**src/rtl/uart_tx.sv**
```systemverilog
// ============================================================================
// Module      : uart_tx
// Description : Byte-wide UART transmitter. Accepts one byte per valid/ready
//               handshake. Sends a start bit, 8 data bits LSB first, an
//               optional parity bit and 1 or 2 stop bits. Bit timing is
//               CLK_FRE*1e6/BAUD_RATE clocks per bit, which matches the
//               receiver when both are built with the same parameters.
//               Optional feature macro: UART_TX_PARITY_EN adds the parity bit.
// Revision    : 1.0 - initial release
// ============================================================================
`default_nettype none

module uart_tx #(
  parameter int CLK_FRE    = 50,      // clock frequency in MHz
  parameter int BAUD_RATE  = 115200,  // serial baud rate
  parameter int STOP_BITS  = 1,       // 1 or 2; anything else behaves as 1
  parameter int PARITY_ODD = 0        // 0 = even, 1 = odd (parity builds only)
) (
  input  logic       clk,
  input  logic       rst,
  input  logic [7:0] tx_data,
  input  logic       tx_valid,
  output logic       tx_ready,
  output logic       tx_pin
);

  // Clocks per serial bit, integer division as the receiver computes it.
  localparam int          CYCLE      = CLK_FRE * 1000000 / BAUD_RATE;
  localparam logic [15:0] CYCLE_LAST = 16'(CYCLE - 1);

  // Value of the 1-bit stop counter during the final stop bit.
  localparam logic        STOP_LAST  = (STOP_BITS == 2) ? 1'b1 : 1'b0;

`ifdef UART_TX_PARITY_EN
  localparam logic        PARITY_SENSE = (PARITY_ODD != 0) ? 1'b1 : 1'b0;
`else
  // Parity sense has no meaning without the parity bit.
  logic unused_parity_odd;
  assign unused_parity_odd = (PARITY_ODD != 0);
`endif

  typedef enum logic [2:0] {
    ST_IDLE   = 3'd0,
    ST_START  = 3'd1,
    ST_DATA   = 3'd2,
    ST_STOP   = 3'd3
`ifdef UART_TX_PARITY_EN
    ,
    ST_PARITY = 3'd4
`endif
  } state_t;

  state_t      state;
  logic [15:0] cycle_cnt;
  logic [2:0]  bit_cnt;
  logic        stop_cnt;
  logic [7:0]  shift;
  logic        cycle_end;

  // Last clock of the current bit period.
  assign cycle_end = (cycle_cnt == CYCLE_LAST);

  // Ready depends on state only, so there is no input-to-output path.
  assign tx_ready = (state == ST_IDLE);

  // Frame sequencer: bit timer, bit/stop counters and the registered line.
  always_ff @(posedge clk or posedge rst) begin
    if (rst) begin
      state     <= ST_IDLE;
      tx_pin    <= 1'b1;
      cycle_cnt <= 16'd0;
      bit_cnt   <= 3'd0;
      stop_cnt  <= 1'b0;
      shift     <= 8'd0;
    end else begin
      // Bit timer runs only inside a frame and wraps every bit period.
      if (state == ST_IDLE || cycle_end) begin
        cycle_cnt <= 16'd0;
      end else begin
        cycle_cnt <= cycle_cnt + 16'd1;
      end

      case (state)
        ST_IDLE: begin
          tx_pin   <= 1'b1;
          bit_cnt  <= 3'd0;
          stop_cnt <= 1'b0;
          if (tx_valid && tx_ready) begin
            shift  <= tx_data;
            state  <= ST_START;
            tx_pin <= 1'b0;  // start bit begins on the accept edge
          end
        end

        ST_START: begin
          if (cycle_end) begin
            state   <= ST_DATA;
            tx_pin  <= shift[0];
            bit_cnt <= 3'd0;
          end
        end

        ST_DATA: begin
          if (cycle_end) begin
            if (bit_cnt == 3'd7) begin
`ifdef UART_TX_PARITY_EN
              state  <= ST_PARITY;
              tx_pin <= (^shift) ^ PARITY_SENSE;
`else
              state    <= ST_STOP;
              tx_pin   <= 1'b1;
              stop_cnt <= 1'b0;
`endif
            end else begin
              bit_cnt <= bit_cnt + 3'd1;
              tx_pin  <= shift[bit_cnt + 3'd1];
            end
          end
        end

`ifdef UART_TX_PARITY_EN
        ST_PARITY: begin
          if (cycle_end) begin
            state    <= ST_STOP;
            tx_pin   <= 1'b1;
            stop_cnt <= 1'b0;
          end
        end
`endif

        ST_STOP: begin
          tx_pin <= 1'b1;
          if (cycle_end) begin
            if (stop_cnt == STOP_LAST) begin
              state <= ST_IDLE;
            end else begin
              stop_cnt <= stop_cnt + 1'b1;
            end
          end
        end

        default: begin
          state  <= ST_IDLE;
          tx_pin <= 1'b1;
        end
      endcase
    end
  end

endmodule

`default_nettype wire
```
**config.mk**
```make
export PLATFORM = asap7
export DESIGN_NAME = uart_tx
export DESIGN_NICKNAME = d
export VERILOG_FILES = /design/src/rtl/uart_tx.sv
export SDC_FILE = /design/constraint.sdc
export NUM_CORES = 1
export LEC_CHECK = 0
export BUFFER_PORTS_ARGS = -buffer_cell BUFx3_ASAP7_75t_R
export CAP_MARGIN = 10
export CORE_UTILIZATION = 59
export CORNER = BC
export CTS_CLUSTER_SIZE = 25
export DETAILED_ROUTE_END_ITERATION = 8
export PLACE_DENSITY = 0.87
export SYNTH_ARGS = -nofsm -noshare
export SYNTH_HDL_FRONTEND = slang
export SYNTH_SLANG_ARGS = --single-unit
```
**constraint.sdc**
```tcl
# times in ps, capacitances in fF
create_clock -name clk -period 310 [get_ports clk]
set_clock_uncertainty 20 [all_clocks]
set_input_delay 31 -clock clk [delete_from_list [all_inputs] [get_ports clk]]
set_output_delay 31 -clock clk [all_outputs]
set_load 2 [all_outputs]
```
-- Yosys cells after proc, flatten, opt, wreduce, memory -nomap -nowiden
Cells that the tools add are included.
- multiplexer cells: 24
- equal/unequal tests: 12
- add/sub/neg operators: 3
- $lt $le $gt $ge: 1
- reduce and logical (&&, ||, !) cells: 10
- operators with widths (kind ; number):
    two-way mux 3 bit ; 9
    adder 16 x 1 -> 16 bit, second input constant ; 1
    == test 16 x 9 -> 1 bit, second input constant ; 1
    two-way mux 16 bit ; 1
    != test 2 bit, second input constant ; 6
    case mux 3 bit (4 select lines) ; 1
    two-way mux 1 bit ; 9
    case mux 3 bit (3 select lines) ; 1
    AND reduction 4 bit ; 2
    == test 3 x 2 -> 1 bit, second input constant ; 2
    case mux 1 bit (3 select lines) ; 2
    AND reduction 6 bit ; 1
    nonzero test 3 bit ; 2
    < comparator 3 x 4 -> 1 bit, second input constant ; 1
    AND reduction 2 bit ; 2
    adder 3 x 1 -> 3 bit, second input constant ; 1
    binary-select mux 1 bit (select 3 bit) ; 1
    == test 3 x 1 -> 1 bit, second input constant ; 1
    == test 3 bit, second input constant ; 1
    zero test 3 bit ; 1
    != test 2 x 1 -> 1 bit, second input constant ; 1
    adder 1 bit, second input constant ; 1
    logical AND 1 bit ; 1
    logical OR 1 bit ; 1
- output and inout bits: 2
- register bits: 32
- bits of input ports: 11

-- Logic depth before layout (Yosys ltp)
Gate-level depths: netlist (run 1).
- depth after elaboration: 6
- gate-level depth with buffers: 6
- gate-level depth less buffers: 5

-- Least setup slack after synthesis (run 1)
Ideal clock, no wire load.
- kind: reg-to-reg
- from: register cycle_cnt[0]
- to: register cycle_cnt[15]
- path slack: 66.3 ps
- stages on the path, launching flop included: 6
- clock period less this slack: 243.7 ps
- path buffers: 0
- data required time: 275.4 ps
- data arrival time: 209.1 ps
- cell sequence: DFFASRHQNx1 -> OR5x2 -> OR4x2 -> OR5x1 -> XOR2x2 -> AND2x4
- word-level cells in the longest chain between the ends: 3
- elaborated cells between the ends (all ways): 4
- those cells by class: add/sub (1); eq/ne (1); mux (1); reduce/logical (1)
- ends and longest elaborated chain (element ; RTL line ; text):
    start, declared ; 54 ; logic [15:0] cycle_cnt;
    start signal, assigned ; 80 ; cycle_cnt <= cycle_cnt + 16'd1;
    parallel branches: the longest is 2 deep, another holds adder 16 x 1 -> 16 bit ; -- ;
    two-way mux 16 bit (*) ; 77 ; if (state == ST_IDLE || cycle_end) begin
Mark *: on every way between the ends.
A chain may end at the register's enable or synchronous reset.

-- Worst setup path in the final report (run 1)
- from: register cycle_cnt[11]
- to: register cycle_cnt[12]
Same word-level chain as after synthesis.

==> results.tsv, run 1 <==
stage	metric	value	unit
critical_path	crit_path_start	cycle_cnt[11]	
critical_path	reg2reg_depth	5	
clock_network	cts_buffers	5	
synthesis	yosysWarnings	1	
die	design.core.area	38.90	sq um
detailed_routing	drt-total-wl	430	um
detailed_routing	drc	0	
detailed_routing	wire_per_inst	1.617	um
synthesis	yosysMostFrequentCell	DFFASRHQNx1	
critical_path	worstSetupPathType	register to register	
global_route	grt_usage	8.523	%
clock_network	h-tree-depth	2	
die	fp-row-count	23	
sta	fin_ws	41.60	ps
power	p_leak	14.56	nW
synthesis	netlist_area	23.61	sq um
critical_path	crit_fanout	16	
detailed_routing	drt-initial-drc-count	55	
cells_and_area	post-route-util	75.11	%
synthesis	synth_top_cells_by_area	DFFASRHQNx1 48%, NAND2x1 7.0%, AND3x1 4.8%	
placed_design	place_ws	45.52	ps
placed_design	dpl_cell_area	26.91	sq um
sta	rsz0062_at_grt	false	
clock_network	cts_root_buffer	BUFx2	
critical_path	r2r-end	cycle_cnt[12]	
global_route	grt-busiest-layer	M3	
detailed_routing	m4_length	40	um
clock_network	cts_buffer_depth	2	
die	initial_core_util	60.68	%
power	pwr-share-comb	38.8	%
global_route	grt_pass1_vias	1521	
power	p_sw	166.2	uW
clock_network	cts_tree	done	
detailed_routing	detail_route.first_pass.iterations	2	
sta	min_period	268.4	ps
power	intPower	335.1	uW
die	die_y	8.325	um
synthesis	ys.flop_type	DFFASRHQNx1	
power	power_density	17160	nW/um^2
placed_design	routabilityCongestion	0.5243	
power	p_seq_share	38.9	%
sta	slew_headroom	71.57	%
sta	setup_tns	0	ps
synthesis	yosysTopAreaCellShare	48.18	%
clock_network	insertion_delay	37	ps
critical_path	startpoint_type	register	
global_route	m4_usage	2.744	%
clock_network	clk_pin_slew	21	ps
synthesis	yosysUniqueCellTypes	33	
synthesis	synth.top_cells.by_count	30 x DFFASRHQNx1, 19 x NAND2x1, 13 x AND3x1	
detailed_routing	m2_length	146	um
critical_path	crit_arrival	284	ps
cells_and_area	nNetsFinal	230	
synthesis	synth_cells	156	
placed_design	portBuffers	12	
global_route	m3_usage	18.02	%
critical_path	critPathRequiredTime	325	ps
sta	finalHoldViolCount	0	
die	dieArea	69.31	sq um
synthesis	synth-seq-cells	30	
clock_network	cts.sinks	30	
sta	max_freq	3.726	GHz
global_route	grt_pass1_wl	715	um
status	status	complete, no violations	
synthesis	avgSynthCellArea	0.1513	sq um
sta	hold-worst-slack	1.788	ps
global_route	gr-usage-m2	17.47	%
critical_path	reg2reg_slack	42	ps
detailed_routing	dr_total_vias	1651	
detailed_routing	avgViaCountPerCell	6.207	
power	ir_drop	5.938	mV
cells_and_area	final_area	29.22	sq um
sta	fin_crit_sh	86.58	%
cells_and_area	drive_gt1_share	37.27	%
sta	slew_violations	0	
detailed_routing	wl_m3	227	um
cells_and_area	areaGrowthSynthToFinish	23.78	%
die	ios	13	
synthesis	async_reset_ff_share	100.0	%
power	netSwitchingFraction	33.15	%
global_route	grt_max_degree	17	
synthesis	synth.yosys.seq_area_share	48.18	%
critical_path	r2r_start	cycle_cnt[11]	
global_route	overflow	0	
die	die_x	8.325	um
critical_path	worstSetupEndpointType	register	
sta	setup_violations	0	
job	max_cap_violations	0	
min_path	hold_class	input pin to asynchronous set/reset pin	
synthesis	yosysTopAreaCell	DFFASRHQNx1	
detailed_routing	antenna_left	0	
power	clkPwrFrac	22.3	%
sta	max_slew.worst_pin.slew	90.97	ps
cells_and_area	n_antenna_cell	0	
placed_design	dp_hpwl	284.9	um
worst max path at each step:
stage / endpoint / slack [ps] / depth (start not counted)
finish: cycle_cnt[12] / 42 / 5
global route: cycle_cnt[15] / 35 / 5
CTS: cycle_cnt[15] / 43 / 5
detailed placement: cycle_cnt[1] / 46 / 5
global placement: cycle_cnt[12] / 52 / 5
floorplan: cycle_cnt[15] / 66 / 5
final cells by class:
type / instances / area, sq um
multi-input combinational: 107 / 11.18
clock buffer: 8 / 0.8456
sequential: 30 / 11.37
fill: 177 / 9.681
inverter: 11 / 0.4811
timing repair buffer: 34 / 2.683
tap: 46 / 1.341
tie: 30 / 1.312
per-layer routing:
layer  share of wire (%)  up-vias
M4                   9.3       15
M6                     0        0
M2                    34      908
M5                   3.7        0
M1                     -      632
M7                     0        -
M3                    53       96
state kept, by name (all words and copies together), names as in the netlist:
name / flops
state: 2
tx_pin: 1
bit_cnt: 3
cycle_cnt: 16
shift: 8
kinds of logic (layout without fill, tap and decap cells):
family / after synthesis / count (layout) / share of synthesized area (%)
buffers and inverters: 18 / 53 / 4.262
DFF: 30 / 30 / 48.18
xor gates and xnor gates: 6 / 6 / 4.077
AOI/OAI and AO/OA: 28 / 28 / 12.97
other: 1 / 30 / 0.1853
and+or+nand+nor: 73 / 73 / 30.33
power by group through the flow:
stage / Combinational (mW) / Sequential (mW) / Clock (mW)
5_1_grt: 0.202 / 0.197 / 0.116
3_3_place_gp: 0.175 / 0.195 / 0
2_1_floorplan: 0.157 / 0.195 / 0
6_report: 0.194 / 0.195 / 0.112
4_1_cts: 0.192 / 0.194 / 0.112
3_5_place_dp: 0.178 / 0.198 / 0
through the flow:
step	power (mW)	instances
after floorplan	0.3515	185
after global placement	0.3703	238
after detailed placement	0.3756	238
after CTS	0.4975	266
after global routing	0.5157	266
final	0.5013	266
placed cells by master (no fill, tap or decap), types with 6 or more instances in the layout:
cell type,count
AND3x1,13
DFFASRHQNx1,30
NAND2x1,19
BUFx3,14
AND2x2,6
INVx1,11
BUFx2,26
AO21x1,8
OA21x2,10
TIEHIx1,30
repair_timing:
item / CTS / global route
setup buffers: 0 / 0
gates resized for setup: 0 / 0
hold buffers: 20 / 0
endpoints found under the hold margin: 21 / 0
setup endpoints to repair: 0 / 0
critical path, stage by stage (launching register included):
cell,delay [ps]
DFFASRHQNx1,55
AND4x1,25
AND5x1,32
AND3x1,45
NOR2x1,55
AND2x2,31
(Power assumes the default switching activity.)
==> run 2, diff against run 1 <==
--- a/config.mk
+++ b/config.mk
@@ -11,7 +11,7 @@
 export CORNER = BC
 export CTS_CLUSTER_SIZE = 25
 export DETAILED_ROUTE_END_ITERATION = 8
-export PLACE_DENSITY = 0.87
+export PLACE_DENSITY = 0.8
 export SYNTH_ARGS = -nofsm -noshare
 export SYNTH_HDL_FRONTEND = slang
 export SYNTH_SLANG_ARGS = --single-unit
==> run 2 against run 1 <==
Against the previous run: count of clock-buffer cells in the layout down 1; clock power shrank 27%; sequential cell count did not move; first-iteration DRC count fell by 82%; die area unchanged; wire length decreased by 1.4%; sequential power about the same; global-route usage decreased by 0.19 points; via count is 1.8% higher; non-clock buffer count up 1; critical path depth is the same.
==> results.tsv, run 2 (same netlist as run 1, synthesis figures left out) <==
stage	metric	value	unit
status	status	complete, no violations	
clock_network	h-tree-depth	2	
min_path	holdPathStages	4	
sta	slew_violations	0	
die	dieArea	69.31	sq um
cells_and_area	fillers	193	
critical_path	crit_fanout	6	
sta	max_freq	3.935	GHz
clock_network	ctsHoldBuffers	19	
power	p_leak	14.37	nW
sta	slew_headroom	61.26	%
critical_path	critPathRequiredTime	315	ps
critical_path	cpLargestDelayFamily	simple AND/OR/NAND/NOR gates	
detailed_routing	wire_per_inst	1.588	um
cells_and_area	post-route-util	74.66	%
sta	hold-worst-slack	8.666	ps
min_path	hold_end	shift[5]	
critical_path	startpoint_type	register	
critical_path	reg2reg_depth	5	
cells_and_area	final_cell_count_no_fill	267	
critical_path	worstSetupPathType	register to register	
detailed_routing	drc	0	
power	ir_drop	5.682	mV
clock_network	ctsResizeCount	0	
clock_network	cts.sinks	30	
critical_path	r2r_start	cycle_cnt[0]	
detailed_routing	m2_length	153	um
placed_design	dp_cells	239	
clock_network	clk_pin_slew	22	ps
detailed_routing	detail_route.first_pass.iterations	3	
detailed_routing	avgViaCountPerCell	6.296	
die	fp-row-count	23	
critical_path	r2r-end	cycle_cnt[15]	
detailed_routing	drt-initial-drc-count	10	
cells_and_area	multiInputGateArea	11.18	sq um
detailed_routing	m4_length	32	um
cells_and_area	seqCellArea	11.37	sq um
clock_network	cts_buffers	5	
sta	rsz0062_at_grt	false	
cells_and_area	drive_gt1_share	37.56	%
sta	fin_crit_sh	81.97	%
detailed_routing	drt-total-wl	424	um
sta	finalHoldViolCount	0	
clock_network	cts_root_buffer	BUFx2	
sta	min_period	254.1	ps
sta	setup_violations	0	
critical_path	reg2reg_slack	56	ps
clock_network	insertion_delay	38	ps
cells_and_area	areaGrowthSynthToFinish	23.04	%
global_route	grt_max_degree	21	
clock_network	cts_buffer_depth	2	
detailed_routing	dr_total_vias	1681	
critical_path	worstSetupEndpointType	register	
cells_and_area	reg_top3	cycle_cnt x16, shift x8, bit_cnt x3	
placed_design	routabilityCongestion	0.5071	
critical_path	cpPeakStageDelay	59	ps
critical_path	critical_path_buf_inv_count	0	
die	die_x	8.325	um
cells_and_area	top_register	cycle_cnt	
min_path	holdCritStartpoint	tx_data[5]	
detailed_routing	antenna_left	0	
power	power_density	16190	nW/um^2
cells_and_area	nNetsFinal	231	
global_route	grt_usage	8.336	%
placed_design	portBuffers	12	
critical_path	crit_path_start	cycle_cnt[0]	
critical_path	path_cells	OR5x2 > OR4x2 > OR5x1 > XOR2x2 > AND2x4	
min_path	hold_class	input pin to register	
die	die_y	8.325	um
job	max_cap_violations	0	
cells_and_area	largest_reg_flops	16	
clock_network	cts_setup_buffers	0	
detailed_routing	wl_m3	227	um
sta	max_slew.worst_pin.slew	124.0	ps
global_route	overflow	0	
critical_path	crit_arrival	259	ps
sta	setup_tns	0	ps
placed_design	dp_hpwl	272.7	um
power	p_total	470.2	uW
die	ios	13	
die	design.core.area	38.90	sq um
global_route	grt_pass1_vias	1551	
global_route	grt_pass1_wl	701	um
cells_and_area	final_cell_mix	30 x DFFASRHQNx1, 30 x TIEHIx1, 27 x BUFx2, 19 x NAND2x1, 15 x BUFx3	
die	initial_core_util	60.68	%
clock_network	cts_tree	done	
cells_and_area	n_antenna_cell	0	
critical_path	slowest_stage	DFFASRHQNx1	
run 2: stage by stage:
step / setup slack (ps) / cell area (sq um)
after CTS: 55.82 / 28.97
after floorplan: 66.33 / 24.87
after global routing: 51.42 / 29.04
after global placement: 62.88 / 27.00
after detailed placement: 58.57 / 27.00
final: 55.90 / 29.04
run 2: worst register-to-register path: stages (launching register included):
cell and delay (ps):
DFFASRHQNx1 59, OR5x2 48, OR4x2 40, OR5x1 36, XOR2x2 26, AND2x4 13
run 2: power breakdown:
part           switching, mW  internal, mW
registers             0.0316         0.162
clock network         0.0507        0.0315
logic                 0.0850         0.109
total                  0.167         0.303
run 2: cell type report:
class	instances	area share, %
clock inverter	1	0.2510
clock buffer	7	1.757
tap	46	4.618
tie	30	4.518
timing repair buffer	35	9.538
sequential	30	39.16
multi-input combinational	107	38.50
inverter	11	1.657
run 2: how the worst max path moves through the flow:
stage	endpoint	slack, ps	depth (start not counted)
after floorplan	cycle_cnt[15]	66	5
after global placement	cycle_cnt[15]	63	5
after detailed placement	cycle_cnt[15]	59	5
after CTS	cycle_cnt[15]	56	5
after global routing	cycle_cnt[15]	51	5
final	cycle_cnt[15]	56	5
run 2: layer usage:
layer	GRT usage, %	part of all wire, %
M2	17.04	36
M5	2.562	2.4
M7	0	0
M3	17.88	54
M4	3.171	7.5
M6	0	0
